This run uses the IHP SG13G2 PDK with a modified .lib file. The gates' delay, capacitance and power values were changed, so the results differ from those of the original IHP SG13G2. The other PDK files (.lef, .gds, wire RC) are unchanged.

$ cat src/rtl/reset_supervisor_pkg.sv
// reset_supervisor_pkg: shared encodings for the reset supervisor and its bus register
package reset_supervisor_pkg;

    localparam int CAUSE_BTN = 0;
    localparam int CAUSE_WD  = 1;
    localparam int CAUSE_SW  = 2;

    localparam int REQ_BIT = 0;
    localparam int CLR_BIT = 1;

    typedef enum logic [1:0] {
        IDLE,
        HOLD,
        WAIT_CLR
    } state_t;

endpackage

$ cat src/rtl/btn_debounce.sv
// btn_debounce: synchronises a raw button and emits one event per debounced press
module btn_debounce #(
    parameter int DEBOUNCE_TICKS = 8
) (
    input  logic clk,
    input  logic rst,
    input  logic tick,
    input  logic btn_in,
    output logic level,
    output logic evt
);

    localparam int CW = $clog2(DEBOUNCE_TICKS + 1);
    localparam logic [CW-1:0] LIMIT = CW'(DEBOUNCE_TICKS);

    logic meta;
    logic [CW-1:0] cnt;

    // Two-flop synchroniser, then count ticks while held; the counter parks at LIMIT until release
    always_ff @(posedge clk or posedge rst) begin
        if (rst) begin
            meta  <= 1'b0;
            level <= 1'b0;
            cnt   <= '0;
            evt   <= 1'b0;
        end else begin
            meta  <= btn_in;
            level <= meta;
            cnt   <= !level ? '0 : (tick && cnt != LIMIT) ? cnt + 1'b1 : cnt;
            evt   <= level && tick && cnt == LIMIT - 1'b1;
        end
    end

endmodule

$ cat src/rtl/reset_supervisor.sv
// reset_supervisor: merges watchdog, button and software resets into a stretched sys_rst
module reset_supervisor
    import reset_supervisor_pkg::*;
#(
    parameter int HOLD_CYCLES    = 16,
    parameter int DEBOUNCE_TICKS = 8
) (
    input  logic        clk,
    input  logic        rst,
    input  logic        tick,
    input  logic        stb,
    input  logic        we,
    input  logic [7:0]  data_in,
    output logic [31:0] data_out,
    output logic        ack,
    input  logic        wd_trig,
    input  logic        btn_in,
    output logic        sys_rst
);

    localparam int HW = $clog2(HOLD_CYCLES);
    localparam logic [HW-1:0] HOLD_INIT = HW'(HOLD_CYCLES - 1);

    state_t        state;
    logic [HW-1:0] hold_cnt;
    logic [7:0]    count;
    logic [2:0]    cause;
    logic [2:0]    src;
    logic          btn_level;
    logic          btn_evt;
    logic          sw_req;
    logic          clr_req;
    logic          fire;

    btn_debounce #(.DEBOUNCE_TICKS(DEBOUNCE_TICKS)) u_btn (
        .clk    (clk),
        .rst    (rst),
        .tick   (tick),
        .btn_in (btn_in),
        .level  (btn_level),
        .evt    (btn_evt)
    );

    assign sw_req   = stb & we & data_in[REQ_BIT];
    assign clr_req  = stb & we & data_in[CLR_BIT];
    assign fire     = (state == IDLE) && (|src);
    assign ack      = stb;
    assign data_out = (stb & ~we) ? {16'b0, count, 5'b0, cause} : 32'b0;

    // Collect reset sources into their cause bit positions
    always_comb begin
        src            = '0;
        src[CAUSE_BTN] = btn_evt;
        src[CAUSE_WD]  = wd_trig;
        src[CAUSE_SW]  = sw_req;
    end

    // Reset sequencing: enter HOLD on any source, stretch, then wait for sources to clear
    always_ff @(posedge clk or posedge rst) begin
        if (rst) begin
            state    <= HOLD;
            hold_cnt <= HOLD_INIT;
            sys_rst  <= 1'b1;
        end else begin
            case (state)
                IDLE: if (fire) begin
                    state    <= HOLD;
                    hold_cnt <= HOLD_INIT;
                    sys_rst  <= 1'b1;
                end
                HOLD: begin
                    hold_cnt <= hold_cnt - 1'b1;
                    if (hold_cnt <= HW'(1)) state <= WAIT_CLR;
                end
                WAIT_CLR: if (!wd_trig && !btn_level) begin
                    state   <= IDLE;
                    sys_rst <= 1'b0;
                end
                default: state <= IDLE;
            endcase
        end
    end

    // Cause/count survive sys_rst; an accepted event overrides a same-cycle clear
    always_ff @(posedge clk or posedge rst) begin
        if (rst) begin
            cause <= '0;
            count <= '0;
        end else if (fire) begin
            cause <= src;
            count <= clr_req ? 8'd1 : (count == 8'hFF) ? count : count + 1'b1;
        end else if (clr_req) begin
            cause <= '0;
            count <= '0;
        end
    end

endmodule
$ cat config.mk
export PLATFORM = ihp-sg13g2
export DESIGN_NAME = reset_supervisor
export DESIGN_NICKNAME = d
export VERILOG_FILES = /design/src/rtl/reset_supervisor_pkg.sv /design/src/rtl/btn_debounce.sv /design/src/rtl/reset_supervisor.sv
export SDC_FILE = /design/constraint.sdc
export NUM_CORES = 1
export LEC_CHECK = 0
export BUFFER_PORTS_ARGS = -buffer_cell sg13g2_buf_2
export CAP_MARGIN = 20
export CORE_AREA = 30 30 122 102
export CTS_CLUSTER_DIAMETER = 100
export DETAILED_ROUTE_END_ITERATION = 16
export DIE_AREA = 0 0 152 132
export LIB_FILES = /design/modified/sg13g2_stdcell_typ_1p20V_25C.lib
export PLACE_DENSITY = 0.64
export SLEW_MARGIN = 20
export SYNTH_ARGS = -nofsm -noshare
export SYNTH_HDL_FRONTEND = slang
export SYNTH_HIERARCHICAL = 1
export SYNTH_SLANG_ARGS = --single-unit
$ cat constraint.sdc
create_clock -name clk -period 1.5 [get_ports clk]
set_input_delay 0.225 -clock clk [delete_from_list [all_inputs] [get_ports clk]]
set_output_delay 0.225 -clock clk [all_outputs]
set_load 0.1 [all_outputs]
$ cat ihp-sg13g2_excerpts/config.mk
# Some lines of ihp-sg13g2/config.mk
# A value set with ?= is a default, which the design's own settings replace.
export DONT_USE_CELLS += \
sg13g2_lgcp_1 \
sg13g2_sighold \
sg13g2_slgcp_1 \
sg13g2_dfrbp_2
export CORE_MARGIN ?= 17.5
export PLACE_DENSITY ?= 0.65
export MIN_ROUTING_LAYER    ?= Metal2
export MAX_ROUTING_LAYER    ?= Metal5
$ cat ihp-sg13g2_excerpts/tech.lef
# Some lines of ihp-sg13g2/lef/sg13g2_tech.lef
LAYER Metal1
  TYPE ROUTING ;
  DIRECTION HORIZONTAL ;
  PITCH 0.42 ;
  WIDTH 0.16 ;
END Metal1
LAYER Metal2
  TYPE ROUTING ;
  DIRECTION VERTICAL ;
  PITCH 0.48 ;
  WIDTH 0.20 ;
END Metal2
LAYER Metal3
  TYPE ROUTING ;
  DIRECTION HORIZONTAL ;
  PITCH 0.42 ;
  WIDTH 0.20 ;
END Metal3
LAYER Metal4
  TYPE ROUTING ;
  DIRECTION VERTICAL ;
  PITCH 0.48 ;
  WIDTH 0.20 ;
END Metal4
LAYER Metal5
  TYPE ROUTING ;
  DIRECTION HORIZONTAL ;
  PITCH 0.42 ;
  WIDTH 0.20 ;
END Metal5
# Some lines of ihp-sg13g2/lef/sg13g2_stdcell.lef
SITE CoreSite
  CLASS CORE ;
  SIZE 0.48 BY 3.78 ;
END CoreSite
$ cat ihp-sg13g2_excerpts/setRC.tcl
# Some lines of ihp-sg13g2/setRC.tcl
# kohm/um and pF/um, for estimates until the routed wires are extracted.
set_layer_rc -layer Metal2 -resistance 2.53519E-03 -capacitance 1.69121E-04
set_layer_rc -layer Metal3 -resistance 1.54329E-03 -capacitance 1.82832E-04
set_layer_rc -layer Metal4 -resistance 6.31424E-04 -capacitance 1.66454E-04
set_layer_rc -layer Metal5 -resistance 6.84051E-04 -capacitance 8.57431E-05
set_wire_rc -signal -resistance 2.07259E-03 -capacitance 1.73072E-04
set_wire_rc -clock -resistance 2.48603E-03 -capacitance 1.44812E-04
$ cat ihp-sg13g2_excerpts/modified/cells.lib
/* Modified .lib (not the original IHP SG13G2 values) */
/* Excerpt of the modified library that the flow read. Cells: for some kinds of gate, the type with
   the most total area after synthesis of run 1. It also covers part of the worst setup path after
   synthesis of run 1. Delay tables are given for some arcs of that path, cut to the rows and
   columns near its slews and loads. Of an arc's conditions, only those that set its delay on the
   path are kept. Further tables are examples, with their first few index points only. Other cells,
   attributes and tables are omitted. */
/* /design/modified/sg13g2_stdcell_typ_1p20V_25C.lib (modified) */
library (sg13g2_stdcell_typ_1p20V_25C) {
  delay_model : table_lookup;
  capacitive_load_unit (1,pf);
  leakage_power_unit : "1pW";
  time_unit : "1ns";
  voltage_unit : "1V";
  nom_voltage : 1.2;
  power_lut_template (POWER_7x7ds1) {
    variable_1 : input_transition_time;
    variable_2 : total_output_net_capacitance;
  }
  lu_table_template (TIMING_DELAY_7x7ds1) {
    variable_1 : input_net_transition;
    variable_2 : total_output_net_capacitance;
  }
  power_lut_template (passive_POWER_7x1ds1) {
    variable_1 : input_transition_time;
  }
  cell (sg13g2_a21oi_1) {
    area : 9.072;
    cell_leakage_power : 164.847;
    pin (Y) {
      direction : "output";
      function : "!((A1*A2)+B1)";
    }
    pin (A1) {
      direction : "input";
      capacitance : 0.00253169;
      rise_capacitance : 0.00250817;
      fall_capacitance : 0.00255521;
    }
    pin (A2) {
      direction : "input";
      capacitance : 0.00256157;
      rise_capacitance : 0.00260049;
      fall_capacitance : 0.00252265;
    }
    pin (B1) {
      direction : "input";
      capacitance : 0.00241776;
      rise_capacitance : 0.00247699;
      fall_capacitance : 0.00235854;
    }
  }
  cell (sg13g2_a221oi_1) {
    area : 14.5152;
    pin (Y) {
      direction : "output";
      function : "!((A1*A2)+(B1*B2)+C1)";
      timing () {
        related_pin : "A1";
        timing_sense : negative_unate;
        timing_type : combinational;
        when : "(A2 * B1 * !B2 * !C1)";
        cell_rise (TIMING_DELAY_7x7ds1) {
          index_1 ("0.0186, 0.0966, 0.174, 0.3294");
          index_2 ("0.001, 0.0234");
          values ( \
            "0.113197, 0.325791", \
            "0.143245, 0.358068", \
            "0.1641, 0.382398", \
            "0.194043, 0.426069" \
          );
        }
      }
    }
    pin (A1) {
      direction : "input";
      capacitance : 0.0024919;
      rise_capacitance : 0.00247065;
      fall_capacitance : 0.00251315;
    }
    pin (A2) {
      direction : "input";
      capacitance : 0.00252207;
      rise_capacitance : 0.00256264;
      fall_capacitance : 0.00248152;
    }
    pin (B1) {
      direction : "input";
      capacitance : 0.00245661;
      rise_capacitance : 0.00244962;
      fall_capacitance : 0.00246359;
    }
    pin (B2) {
      direction : "input";
      capacitance : 0.0025373;
      rise_capacitance : 0.00259161;
      fall_capacitance : 0.00248299;
    }
    pin (C1) {
      direction : "input";
      capacitance : 0.00239896;
      rise_capacitance : 0.00246403;
      fall_capacitance : 0.00233388;
    }
  }
  cell (sg13g2_and2_1) {
    area : 9.072;
    cell_leakage_power : 149.995;
    pin (X) {
      direction : "output";
      function : "(A*B)";
      timing () {
        related_pin : "A";
        timing_sense : positive_unate;
        timing_type : combinational;
        cell_rise (TIMING_DELAY_7x7ds1) {
          index_1 ("0.0186, 0.0966");
          index_2 ("0.001, 0.0234, 0.039");
          values ( \
            "0.053038, 0.108066, 0.143028", \
            "0.0787898, 0.134596, 0.169498" \
          );
        }
      }
      internal_power () {
        related_pin : "B";
        rise_power (POWER_7x7ds1) {
          index_1 ("0.0186, 0.0966, 0.174");
          index_2 ("0.001, 0.0234, 0.039");
          values ( \
            "0.00905876, 0.00952533, 0.00952805", \
            "0.00877296, 0.00919062, 0.0093023", \
            "0.0087209, 0.00906905, 0.00910935" \
          );
        }
      }
    }
    pin (A) {
      direction : "input";
      capacitance : 0.00188149;
      rise_capacitance : 0.00188283;
      fall_capacitance : 0.00188015;
    }
    pin (B) {
      direction : "input";
      capacitance : 0.00187673;
      rise_capacitance : 0.00191623;
      fall_capacitance : 0.00183723;
    }
  }
  cell (sg13g2_buf_1) {
    area : 7.2576;
    cell_leakage_power : 161.063;
    pin (X) {
      direction : "output";
      function : "A";
      timing () {
        related_pin : "A";
        timing_sense : positive_unate;
        timing_type : combinational;
        cell_rise (TIMING_DELAY_7x7ds1) {
          index_1 ("0.0186, 0.0966");
          index_2 ("0.001, 0.0234, 0.039");
          values ( \
            "0.056162, 0.130306, 0.179547", \
            "0.093761, 0.168628, 0.217949" \
          );
        }
      }
      internal_power () {
        related_pin : "A";
        rise_power (POWER_7x7ds1) {
          index_1 ("0.0186, 0.0966");
          index_2 ("0.001, 0.0234");
          values ( \
            "0.00720017, 0.00771677", \
            "0.00685824, 0.00728168" \
          );
        }
      }
    }
    pin (A) {
      direction : "input";
      capacitance : 0.00230866;
      rise_capacitance : 0.00233858;
      fall_capacitance : 0.00227873;
    }
  }
  cell (sg13g2_dfrbpq_1) {
    area : 48.9888;
    cell_leakage_power : 704.512;
    pin (Q) {
      direction : "output";
      function : "IQ";
      timing () {
        related_pin : "CLK";
        timing_sense : non_unate;
        timing_type : rising_edge;
        cell_rise (TIMING_DELAY_7x7ds1) {
          index_1 ("0.0186, 0.0966");
          index_2 ("0.001, 0.0234, 0.039");
          values ( \
            "0.132865, 0.188323, 0.225141", \
            "0.164801, 0.220747, 0.257664" \
          );
        }
      }
    }
    pin (CLK) {
      direction : "input";
      capacitance : 0.00202187;
      rise_capacitance : 0.00216763;
      fall_capacitance : 0.00185181;
      internal_power () {
        rise_power (passive_POWER_7x1ds1) {
          index_1 ("0.0186, 0.0966");
          values ( \
            "0.0162388, 0.0156709" \
          );
        }
      }
    }
    pin (D) {
      direction : "input";
      capacitance : 0.00103632;
      rise_capacitance : 0.00102896;
      fall_capacitance : 0.0010437;
    }
    pin (RESET_B) {
      direction : "input";
      capacitance : 0.00371326;
      rise_capacitance : 0.00372051;
      fall_capacitance : 0.00370722;
    }
    ff (IQ,IQN) {
      clear : "RESET_B'";
      clocked_on : "CLK";
      next_state : "D";
    }
  }
  cell (sg13g2_inv_1) {
    area : 5.4432;
    cell_leakage_power : 109.626;
    pin (Y) {
      direction : "output";
      function : "!(A)";
      timing () {
        related_pin : "A";
        timing_sense : negative_unate;
        timing_type : combinational;
        cell_rise (TIMING_DELAY_7x7ds1) {
          index_1 ("0.0186, 0.0966");
          index_2 ("0.001, 0.0234, 0.039");
          values ( \
            "0.0148066, 0.0611258, 0.0922586", \
            "0.02868, 0.0917129, 0.124086" \
          );
        }
      }
    }
    pin (A) {
      direction : "input";
      capacitance : 0.0030395;
      rise_capacitance : 0.00309435;
      fall_capacitance : 0.00298465;
    }
  }
  cell (sg13g2_mux2_1) {
    area : 18.144;
    cell_leakage_power : 307.924;
    pin (X) {
      direction : "output";
      function : "(!S*A0)+(S*A1)";
      timing () {
        related_pin : "S";
        timing_sense : negative_unate;
        timing_type : combinational;
        when : "(A0 * !A1)";
        cell_rise (TIMING_DELAY_7x7ds1) {
          index_1 ("0.0186, 0.0966");
          index_2 ("0.001, 0.0234, 0.039");
          values ( \
            "0.147919, 0.236549, 0.292463", \
            "0.190545, 0.279308, 0.33524" \
          );
        }
      }
    }
    pin (A0) {
      direction : "input";
      capacitance : 0.00205761;
      rise_capacitance : 0.00208903;
      fall_capacitance : 0.00202618;
    }
    pin (A1) {
      direction : "input";
      capacitance : 0.00213461;
      rise_capacitance : 0.00216591;
      fall_capacitance : 0.00210332;
    }
    pin (S) {
      direction : "input";
      capacitance : 0.00373723;
      rise_capacitance : 0.00377148;
      fall_capacitance : 0.00370298;
    }
  }
  cell (sg13g2_nand3_1) {
    area : 9.072;
    cell_leakage_power : 93.2877;
    pin (Y) {
      direction : "output";
      function : "!(A*B*C)";
      timing () {
        related_pin : "C";
        timing_sense : negative_unate;
        timing_type : combinational;
        cell_fall (TIMING_DELAY_7x7ds1) {
          index_1 ("0.0186, 0.0966, 0.174, 0.3294");
          index_2 ("0.001, 0.0234, 0.039");
          values ( \
            "0.0697243, 0.234866, 0.34824", \
            "0.101129, 0.272991, 0.386973", \
            "0.121865, 0.305223, 0.420707", \
            "0.150364, 0.360423, 0.48256" \
          );
        }
      }
    }
    pin (A) {
      direction : "input";
      capacitance : 0.00264939;
      rise_capacitance : 0.00268248;
      fall_capacitance : 0.0026163;
    }
    pin (B) {
      direction : "input";
      capacitance : 0.00276873;
      rise_capacitance : 0.00286572;
      fall_capacitance : 0.00267174;
    }
    pin (C) {
      direction : "input";
      capacitance : 0.00274084;
      rise_capacitance : 0.00285223;
      fall_capacitance : 0.00262944;
    }
  }
  cell (sg13g2_nor2_1) {
    area : 7.2576;
    cell_leakage_power : 155.896;
    pin (Y) {
      direction : "output";
      function : "!(A+B)";
      timing () {
        related_pin : "A";
        timing_sense : negative_unate;
        timing_type : combinational;
        cell_rise (TIMING_DELAY_7x7ds1) {
          index_1 ("0.0186, 0.0966, 0.174");
          index_2 ("0.001, 0.0234");
          values ( \
            "0.039431, 0.162542", \
            "0.061674, 0.191798", \
            "0.0737599, 0.217324" \
          );
        }
      }
    }
    pin (A) {
      direction : "input";
      capacitance : 0.00228051;
      rise_capacitance : 0.00225914;
      fall_capacitance : 0.00230189;
    }
    pin (B) {
      direction : "input";
      capacitance : 0.00218929;
      rise_capacitance : 0.00224458;
      fall_capacitance : 0.00213401;
    }
  }
  cell (sg13g2_o21ai_1) {
    area : 9.072;
    cell_leakage_power : 219.087;
    pin (Y) {
      direction : "output";
      function : "!((A1+A2)*B1)";
      timing () {
        related_pin : "A1";
        timing_sense : negative_unate;
        timing_type : combinational;
        cell_rise (TIMING_DELAY_7x7ds1) {
          index_1 ("0.0186, 0.0966, 0.174");
          index_2 ("0.001, 0.0234, 0.039");
          values ( \
            "0.0855571, 0.286243, 0.42366", \
            "0.122046, 0.327721, 0.4655", \
            "0.145772, 0.363219, 0.501503" \
          );
        }
      }
    }
    pin (A1) {
      direction : "input";
      capacitance : 0.00286582;
      rise_capacitance : 0.00294455;
      fall_capacitance : 0.00278708;
    }
    pin (A2) {
      direction : "input";
      capacitance : 0.00283951;
      rise_capacitance : 0.00299841;
      fall_capacitance : 0.00268061;
    }
    pin (B1) {
      direction : "input";
      capacitance : 0.00272819;
      rise_capacitance : 0.00280468;
      fall_capacitance : 0.00265169;
    }
  }
  cell (sg13g2_or2_1) {
    area : 9.072;
    cell_leakage_power : 113.746;
    pin (X) {
      direction : "output";
      function : "(A+B)";
      timing () {
        related_pin : "A";
        timing_sense : positive_unate;
        timing_type : combinational;
        cell_rise (TIMING_DELAY_7x7ds1) {
          index_1 ("0.0186, 0.0966, 0.174");
          index_2 ("0.001, 0.0234, 0.039");
          values ( \
            "0.0450934, 0.0978728, 0.132619", \
            "0.0748243, 0.128022, 0.162811", \
            "0.0939976, 0.147891, 0.182647" \
          );
        }
      }
    }
    pin (A) {
      direction : "input";
      capacitance : 0.00244406;
      rise_capacitance : 0.00243471;
      fall_capacitance : 0.00245341;
    }
    pin (B) {
      direction : "input";
      capacitance : 0.00227415;
      rise_capacitance : 0.00232547;
      fall_capacitance : 0.00222282;
    }
  }
  cell (sg13g2_tielo) {
    area : 7.2576;
    cell_leakage_power : 77.5163;
    pin (L_LO) {
      direction : "output";
      function : "0";
    }
  }
  cell (sg13g2_xor2_1) {
    area : 14.5152;
    cell_leakage_power : 197.754;
    pin (X) {
      direction : "output";
      function : "(A^B)";
      timing () {
        related_pin : "A";
        timing_sense : non_unate;
        timing_type : combinational;
        cell_rise (TIMING_DELAY_7x7ds1) {
          index_1 ("0.0186, 0.0966");
          index_2 ("0.001, 0.0234, 0.039");
          values ( \
            "0.0640116, 0.207827, 0.306326", \
            "0.0952002, 0.243906, 0.342725" \
          );
        }
      }
    }
    pin (A) {
      direction : "input";
      capacitance : 0.00597508;
      rise_capacitance : 0.0060462;
      fall_capacitance : 0.00590396;
    }
    pin (B) {
      direction : "input";
      capacitance : 0.00534103;
      rise_capacitance : 0.00542544;
      fall_capacitance : 0.00525663;
    }
  }
}
(results with the modified .lib)
* The excerpt's cells in the synthesized netlist of run 1
Cells by type:
- dfrbpq_1 | count 25, total area 1224.7 µm²
- and2_1 | count 19, total area 172.4 µm²
- buf_1 | count 23, total area 166.9 µm²
- nand3_1 | count 15, total area 136.1 µm²
- o21ai_1 | count 14, total area 127.0 µm²
- inv_1 | count 15, total area 81.6 µm²
- a21oi_1 | count 8, total area 72.6 µm²
- nor2_1 | count 6, total area 43.5 µm²
- a221oi_1 | count 2, total area 29.0 µm²
- xor2_1 | count 2, total area 29.0 µm²
- mux2_1 | count 1, total area 18.1 µm²
- or2_1 | count 1, total area 9.1 µm²
- tielo | count 1, total area 7.3 µm²
- other types (11) | count 32, total area 342.9 µm²
- total | count 164, total area 2460.3 µm²

* Cell delays on the worst setup path before layout of run 1
No wires, ideal clock.
Start of the path: path kind input to register, input arrival 0.2250 ns
Arcs:
- nand3_1 | arc C -> Y, edge in and out rise -> fall, slew at the input 0.0000 ns, load capacitance 0.0120 pF, arc delay 0.1427 ns
- a221oi_1 | arc A1 -> Y, edge in and out fall -> rise, slew at the input 0.1466 ns, load capacitance 0.0157 pF, arc delay 0.2988 ns
- nand3_1 | arc C -> Y, edge in and out rise -> fall, slew at the input 0.2774 ns, load capacitance 0.0037 pF, arc delay 0.1651 ns
- mux2_1 | arc S -> X, edge in and out fall -> rise, slew at the input 0.0958 ns, load capacitance 0.0010 pF, arc delay 0.1902 ns
End of the path: arrival time 1.0218 ns, required time 1.3985 ns, setup slack 0.3767 ns

(results with the modified .lib)
==> results of run 1 <==
## per-layer routing
layer	wire length (um)	up-vias	global-route usage
Metal5	0	-	0
Metal4	44	0	0
Metal3	2300	8	0.0567
Metal2	2520	497	0.0787
Metal1	-	587	-
## metrics by stage
stage	setup WS [ns]	power (mW)
after floorplan	0.377	2.01
after global placement	0.271	2.07
after detailed placement	0.239	2.08
after CTS	0.248	2.38
after global routing	0.203	2.46
final	0.251	2.38
## final cells by class
type                            count  area, sq um
Fill cell                         396         3490
Sequential cell                    25         1220
Multi-Input combinational cell    100          980
Timing Repair Buffer               25          220
Tie cell                           21          152
Clock buffer                        8         94.3
Inverter                           15         81.6
## critical path, delay by kind of cell
kind / cells / cell delay (ns)
buf+inv: 3 / 0.51
simple gates: 2 / 0.28
## state kept, by name, summed over array words and instances (netlist names)
register,flops
count,8
hold_cnt,4
u_btn/cnt,4
cause,3
state,2
sys_rst,1
u_btn/evt,1
u_btn/level,1
u_btn/meta,1
## synth_stat cells, drive strengths merged
cell    count
dfrbpq     25
buf        23
and2       19
inv        15
nand3      15
o21ai      14
a21oi       8
nand2       8
nor2        6
a21o        5
nor3        5
and3        4
and4        3
a221oi      2
nand2b      2
nand4       2
xor2        2
mux2        1
nor2b       1
nor4        1
or2         1
tielo       1
xnor2       1
## layout by cell type (no fill, tap or decap), drive strengths merged
cell type | netlist | routed
buf | 23 | 33
dfrbpq | 25 | 25
tielo | 1 | 21
and2 | 19 | 19
inv | 15 | 15
nand3 | 15 | 15
o21ai | 14 | 14
a21oi | 8 | 8
nand2 | 8 | 8
nor2 | 6 | 6
a21o | 5 | 5
nor3 | 5 | 5
and3 | 4 | 4
and4 | 3 | 3
nand2b | 2 | 2
a221oi | 2 | 2
nand4 | 2 | 2
xor2 | 2 | 2
or2 | 1 | 1
nor2b | 1 | 1
mux2 | 1 | 1
xnor2 | 1 | 1
nor4 | 1 | 1
## where the power goes
part           internal [mW]  switching [mW]
combinational          0.152           0.280
clock                  0.182           0.126
sequential              1.57          0.0678
total                   1.90           0.474
## kinds of logic after synthesis
| logic type | after synthesis | synth area share |
|---|---|---|
| mux | 1 | 0.00737 |
| other cells | 1 | 0.00295 |
| simple gates | 67 | 0.254 |
| compound gates | 29 | 0.119 |
| buf+inv | 38 | 0.101 |
| flops | 25 | 0.498 |
| xor+xnor | 3 | 0.0177 |
## worst max path at each step
stage                from                    to  slack (ns)  depth (start not counted)
4_1_cts               stb          data_out[11]        0.25                          5
2_1_floorplan  data_in[0]  count[2]$_DFFE_PP0P_        0.38                          4
5_1_grt               stb           data_out[9]        0.20                          5
3_5_place_dp          stb  count[1]$_DFFE_PP0P_        0.24                          6
3_3_place_gp           we  count[1]$_DFFE_PP0P_        0.27                          6
6_report              stb          data_out[11]        0.25                          5
==> results.yml, run 1 <==
run_status:
  outcome: "complete, no violations"
layout:
  final_cell_area_sq_um: 2750
  final_cells: 194
  final_layout_size_suffix_gt1_frac: 0.139
  syn_to_final_growth_pct: 11.9
  nets: 208
  diodes: 0
  fin_util: 0.441
floorplanning:
  dieArea_sq_um: 20100
  tap-cell-count: 0
  core_area_sq_um: 6240
  die_y_um: 132
  fp-row-count: 18
  start_util: 0.394
  die_w_um: 152
  pin_count: 49
synth:
  synth_top_area_cell: "dfrbpq_1"
  syn_area_sq_um: 2460
  synth_area_per_cell_sq_um: 15.0
  ys_types: 24
  yosys_warnings: 4
  yosysSeqAreaShare: 0.498
  synthCells: 164
  ys_ff_latch: 25
  yosysTopAreaCellShare: 0.498
  ys_top_cells_by_area: "dfrbpq_1 (50%), and2_1 (7.0%), buf_1 (6.8%), nand3_1 (5.5%), o21ai_1 (5.2%)"
timing:
  fin_crit_sh: 0.833
  skew_ns: 0.00395
  worst_pin_slew_ns: 0.352
  drv_fanout: 0
  holdWs_ns: 0.0922
  setup_violations: 0
  min_period_ns: 1.25
  slew_headroom: 0.859
  finalMaxSlewViolations: 0
  hold_viol: 0
  fmaxAchievable_mhz: 800
  rsz0062_at_grt: "no"
  tns_ns: 0
critical_path:
  path_common_cell: "buf_2"
  endpoint_kind: "primary output"
  r2r-end: "count[5]$_DFFE_PP0P_"
  cp_cell_sequence: "buf_2 > nor2b_1 > buf_1 > and2_1 > buf_2"
  cp_slowest_stage_delay_ns: 0.24
  regToRegStartpoint: "state[1]$_DFFE_PP0P_"
  cp_slowest_cell: "buf_2"
  cp.required_ns: 1.27
  crit_arrival_ns: 1.02
  path_class: "input port to primary output"
  worst-r2r-cell-count: 4
  critPathLaunchType: "input port"
  reg2reg_setup_slack_ns: 0.38
  cp_max_fo: 6
min_path:
  whs_path_depth: 1
  hold_class: "input port to flop"
  hp-start: "btn_in"
  min_to: "u_btn/meta$_DFF_PP0_"
place:
  gp_congestion: 0.577
  dpl-instance-area_sq_um: 2660
  io_buffer_count: 21
  place_hpwl_mm: 3.99
  post-place-cells: 186
global_routing:
  grt_use_total: 0.0333
  antenna_found_initial: 0
  grt_max_degree: 9
  grt_pass1_wl_mm: 7.22
  overflow: 0
  grt_pass1_vias: 1100
clock_tree:
  ctsHoldBuffers: 0
  cts.sinks: 25
  path_clk_slew_ns: 0.05
  postCtsSetupBuffers: 0
  clockBufferDepth: 2
  ctsResizeCount: 0
  cts_tree: "done"
  clockRootBuffer: "buf_4"
  cts_htree_levels: 2
  cts_inserted_buffers: 5
  clk_latency_ns: 0.22
flow_run:
  maxCapViolations: 0
drt:
  drtIter0Drc: 40
  firstDrtPassIters: 4
  wire_per_inst_um: 25.1
  drc: 0
  vias_per_cell: 5.63
  drt-total-wl_mm: 4.87
  num_vias: 1092
  ant_nets: 0
pwr:
  power_density_nw_per_um2: 863
  vdd_drop_max_mv: 8.35
  leakage_nw: 304
Power figures use the tool's default switching activity.
==> run 2, diff against run 1 <==
--- a/config.mk
+++ b/config.mk
@@ -12,7 +12,7 @@
 export DETAILED_ROUTE_END_ITERATION = 16
 export DIE_AREA = 0 0 152 132
 export LIB_FILES = /design/modified/sg13g2_stdcell_typ_1p20V_25C.lib
-export PLACE_DENSITY = 0.64
+export PLACE_DENSITY = 0.67
 export SLEW_MARGIN = 20
 export SYNTH_ARGS = -nofsm -noshare
 export SYNTH_HDL_FRONTEND = slang
==> constraint.sdc (replaced) <==
create_clock -name clk -period 1.1 [get_ports clk]
set_input_delay 0.165 -clock clk [delete_from_list [all_inputs] [get_ports clk]]
set_output_delay 0.165 -clock clk [all_outputs]
set_load 0.1 [all_outputs]
(results with the modified .lib)
==> run 2 against run 1 <==
  * Critical path depth is the same
  * Via count shrank 0.82%
  * Clock skew shrank 0.00088 ns
  * Register-to-register slack lost 0.27 ns
  * Global-route usage shrank 0.097 points
  * Clock power grew 31%
  * Combinational power grew 57%
  * Critical path type is now flop to flop
  * Largest power group unchanged
  * Highest routed layer unchanged
==> results.yml, run 2 (synthesis results as in run 1) <==
run_status:
  outcome: "complete, no violations"
clock_tree:
  cts_tree: "done"
  clk_latency_ns: 0.22
  cts_htree_levels: 2
  cts.sinks: 25
  cts_inserted_buffers: 5
  path_clk_slew_ns: 0.04
  ctsResizeCount: 0
  clockRootBuffer: "buf_4"
  postCtsSetupBuffers: 0
  clockBufferDepth: 2
  ctsHoldBuffers: 0
timing:
  skew_ns: 0.00307
  min_period_ns: 0.992
  holdWs_ns: 0.0371
  drv_fanout: 0
  rsz0062_at_grt: "no"
  worst_pin_slew_ns: 0.244
  setup_violations: 0
  hold_viol: 0
  finalMaxSlewViolations: 0
  layout_setup_ws_ns: 0.108
  slew_headroom: 0.903
  fin_crit_sh: 0.902
  fmaxAchievable_mhz: 1010
global_routing:
  overflow: 0
  grt_pass1_vias: 1125
  antenna_found_initial: 0
  grt_use_total: 0.0323
  grt_pass1_wl_mm: 7.11
  grt_max_degree: 9
flow_run:
  maxCapViolations: 0
drt:
  wire_per_inst_um: 23.7
  drc: 0
  firstDrtPassIters: 4
  num_vias: 1083
  drtIter0Drc: 48
  ant_nets: 0
  vias_per_cell: 5.31
  drt-total-wl_mm: 4.83
layout:
  largest_register_ffs: 8
  syn_to_final_growth_pct: 28.6
  diodes: 0
  max_flop_register: "count"
  top_regs: "count x8, hold_cnt x4, u_btn/cnt x4"
  final_layout_size_suffix_gt1_frac: 0.147
  nets: 218
  final_common_cell: "dfrbpq_1"
  final_cell_mix: "dfrbpq_1 (25), tielo (21), and2_1 (19), inv_1 (15), nand3_1 (15)"
  final_cells: 204
critical_path:
  cp_slowest_stage_delay_ns: 0.20
  reg2reg_setup_slack_ns: 0.11
  endpoint_kind: "flop"
  crit_arrival_ns: 1.10
  cp_cell_sequence: "nand2b_1 > a221oi_1 > buf_2 > nand3_1 > a21oi_1"
  cp_slowest_cell: "dfrbpq_1"
  cpLargestDelayFamily: "compound AO/OA/AOI/OAI gates"
  cp_max_fo: 6
  cp_num_buf_inv: 1
  path_class: "flop to flop"
  critPathLaunchType: "flop"
  cp.required_ns: 1.21
min_path:
  hold_class: "input port to flop"
pwr:
  total_power_mw: 3.31
  leakage_nw: 288
  power_density_nw_per_um2: 1050
  vdd_drop_max_mv: 6.91
place:
  place_hpwl_mm: 3.95
  post-place-cells: 196
  gp_congestion: 0.529
  io_buffer_count: 21
  place_ws_ns: -0.0126
floorplanning:
  fp-row-count: 18
  pin_count: 49
  tap-cell-count: 0
  start_util: 0.394
  core_area_sq_um: 6240
  dieArea_sq_um: 20100
  die_w_um: 152
  die_y_um: 132
-- run 2: where the power goes --
group	switching, mW	internal (mW)
combinational	0.394	0.286
sequential	0.0923	2.14
clock	0.157	0.248
-- run 2: through the flow --
stage               cell area (sq um)   util  setup TNS, ns
floorplan                        2610      -              0
global placement                 3070  0.492              0
detailed placement               3070  0.492        -0.0126
CTS                              3160  0.507              0
global route                     3160  0.507              0
finish                           3160  0.507              0
-- run 2: cell type report --
cell class	instances	area [sq um]
Multi-Input combinational cell	100	980
Tie cell	21	152
Fill cell	376	3070
Clock buffer	8	94.3
Sequential cell	25	1220
Timing Repair Buffer	35	631
Inverter	15	81.6
-- run 2: worst paths after layout --
check	startpoint	endpoint	cells past startpoint
min in group asynchronous	rst	u_btn/cnt[3]$_DFFE_PP0P_	2
hold / removal	btn_in	u_btn/meta$_DFF_PP0_	1
max in group asynchronous	rst	cause[1]$_DFFE_PP0P_	3
hold reg to reg	u_btn/meta$_DFF_PP0_	u_btn/level$_DFF_PP0_	0
setup reg to reg	state[0]$_DFFE_PP1P_	count[1]$_DFFE_PP0P_	5
setup / recovery	state[0]$_DFFE_PP1P_	count[1]$_DFFE_PP0P_	5
-- run 2: routing by layer --
metal	routed length (um)	vias up	track usage
Metal5	0	-	0
Metal4	54	0	0
Metal3	2190	12	0.0552
Metal2	2580	464	0.0763
Metal1	-	607	-
==> run 3, diff against run 2 <==
--- a/config.mk
+++ b/config.mk
@@ -5,7 +5,7 @@
 export SDC_FILE = /design/constraint.sdc
 export NUM_CORES = 1
 export LEC_CHECK = 0
-export BUFFER_PORTS_ARGS = -buffer_cell sg13g2_buf_2
+export BUFFER_PORTS_ARGS = -buffer_cell sg13g2_buf_4
 export CAP_MARGIN = 20
 export CORE_AREA = 30 30 122 102
 export CTS_CLUSTER_DIAMETER = 100
(results with the modified .lib)
==> run 3 against run 2 <==
  * Largest power group unchanged
  * Critical path depth did not move
  * Utilization shrank 3.8 points
  * Sequential share of layout area up 3.1 points
  * Largest cell class unchanged
==> results.yml, run 3 (synthesis results as in run 1) <==
drt:
  wl_metal4_um: 95
  dr_wl_metal3_mm: 2.18
  wire_per_inst_um: 24.5
  firstDrtPassIters: 3
  ant_nets: 0
  drc: 0
  wl_metal2_mm: 2.66
  vias_per_cell: 5.61
  drtIter0Drc: 79
  drt-total-wl_mm: 4.93
  num_vias: 1127
critical_path:
  worst-r2r-cell-count: 5
  endpoint_kind: "primary output"
  crit_arrival_ns: 0.79
  cp_slowest_cell: "buf_4"
  cp-startpoint: "stb"
  regToRegStartpoint: "state[0]$_DFFE_PP1P_"
  cp.required_ns: 0.94
  reg2reg_setup_slack_ns: 0.17
  cp_cell_sequence: "buf_4 > nor2b_1 > buf_1 > and2_1 > buf_4"
  cp_slowest_stage_delay_ns: 0.18
  cp_max_fo: 6
  critPathLaunchType: "input port"
  path_class: "input port to primary output"
  r2r-end: "count[1]$_DFFE_PP0P_"
  path_common_cell: "buf_4"
global_routing:
  grt_pass1_wl_mm: 7.39
  grt_pass1_vias: 1142
  grt_max_degree: 8
  antenna_found_initial: 0
  grt_use_total: 0.0333
  overflow: 0
timing:
  drv_fanout: 0
  rsz0062_at_grt: "no"
  fmaxAchievable_mhz: 1040
  worst_pin_slew_ns: 0.222
  setup_violations: 0
  fin_crit_sh: 0.871
  layout_setup_ws_ns: 0.142
  finalMaxSlewViolations: 0
  slew_headroom: 0.911
  min_period_ns: 0.958
  skew_ns: 0.00345
  hold_viol: 0
place:
  gp_congestion: 0.542
  place_hpwl_mm: 4.12
  io_buffer_count: 21
  dpl-instance-area_sq_um: 2820
  place_ws_ns: -0.0141
layout:
  nets: 215
  syn_to_final_growth_pct: 19.1
  multi_input_comb_area_sq_um: 991
  seq_area_sq_um: 1220
  diodes: 0
  fin_util: 0.470
  fillers: 386
  final_cell_area_sq_um: 2930
  largest_register_ffs: 8
  top_regs: "count x8, hold_cnt x4, u_btn/cnt x4"
  final_common_cell: "buf_4"
  max_flop_register: "count"
  final_layout_size_suffix_gt1_frac: 0.149
  final_cell_mix: "buf_4 (26), dfrbpq_1 (25), tielo (21), and2_1 (19)"
pwr:
  power_switching_mw: 0.656
  seqPwrFrac: 0.677
  leakage_nw: 295
  comb_power_share: 0.196
  p_clk_frac: 0.126
  power_density_nw_per_um2: 1120
  switching_share: 0.200
  vdd_drop_max_mv: 8.29
  p_int_mw: 2.63
min_path:
  hp-start: "btn_in"
  min_to: "u_btn/meta$_DFF_PP0_"
  whs_path_depth: 1
  hold_class: "input port to flop"
floorplanning:
  core_area_sq_um: 6240
  pin_count: 49
  fp-row-count: 18
  tap-cell-count: 0
  start_util: 0.394
  die_y_um: 132
  die_w_um: 152
  dieArea_sq_um: 20100
clock_tree:
  cts_inserted_buffers: 5
  cts_tree: "done"
  path_clk_slew_ns: 0.05
  ctsHoldBuffers: 0
  clockBufferDepth: 2
  cts.sinks: 25
  clk_latency_ns: 0.22
  clockRootBuffer: "buf_4"
  cts_htree_levels: 2
flow_run:
  maxCapViolations: 0
run_status:
  outcome: "complete, no violations"
==> run 3: cell count changes in the layout (fill, tap and decap cells not counted) <==
cell / before / now
a21oi_1: 8 / 7
a21oi_2: 0 / 1
buf_1: 14 / 13
buf_16: 8 / 0
buf_2: 13 / 1
buf_4: 5 / 26
buf_8: 3 / 0
nand2b_1: 2 / 1
nand2b_2: 0 / 1
==> run 3: worst max-delay path by stage <==
stage / end / slack [ns]
6_report: data_out[11] / 0.14
5_1_grt: count[1]$_DFFE_PP0P_ / 0.07
4_1_cts: count[1]$_DFFE_PP0P_ / 0.1
3_5_place_dp: count[1]$_DFFE_PP0P_ / -0.01
3_3_place_gp: count[1]$_DFFE_PP0P_ / 0.006
2_1_floorplan: count[2]$_DFFE_PP0P_ / 0.04
==> run 3: cell type report <==
class                           count  share of cell area
Multi-Input combinational cell    100               0.338
Sequential cell                    25               0.418
Clock buffer                        8              0.0322
Timing Repair Buffer               32               0.132
Tie cell                           21              0.0520
Inverter                           15              0.0279
==> run 3: metal layers <==
| layer | up-vias | share of wire | global-route usage |
|---|---|---|---|
| Metal5 | - | 0 | 0 |
| Metal4 | 0 | 0.019 | 0.00157 |
| Metal3 | 17 | 0.44 | 0.0533 |
| Metal2 | 507 | 0.54 | 0.0819 |
| Metal1 | 603 | - | - |
==> run 3: repair_timing <==
item                                   in CTS  in global routing
gates resized for setup                     0                  3
endpoints found under the hold margin       0                  0
setup endpoints to repair                   0                  3
setup buffers                               0                  0
==> run 3: metrics by stage <==
step | cells | setup TNS [ns] | power (mW) | hold slack (ns)
after floorplan | 184 | 0 | 2.74 | 0.154
after global placement | 193 | 0 | 2.86 | 0.157
after detailed placement | 193 | -0.0141 | 2.88 | 0.155
after CTS | 201 | 0 | 3.29 | 0.0265
after global routing | 201 | 0 | 3.41 | 0.0109
final | 201 | 0 | 3.29 | 0.0336
==> run 3: power groups by stage <==
stage | combinational (mW) | sequential, mW | clock [mW]
after floorplan | 0.514 | 2.23 | 0
after global placement | 0.614 | 2.25 | 0
after detailed placement | 0.635 | 2.25 | 0
after CTS | 0.637 | 2.22 | 0.431
after global routing | 0.700 | 2.24 | 0.464
final | 0.645 | 2.23 | 0.415
==> run 3: worst max-delay path, delay by kind of cell <==
| family | cells | cell delay (ns) |
|---|---|---|
| AND/OR/NAND/NOR | 2 | 0.21 |
| buffers and inverters | 3 | 0.42 |
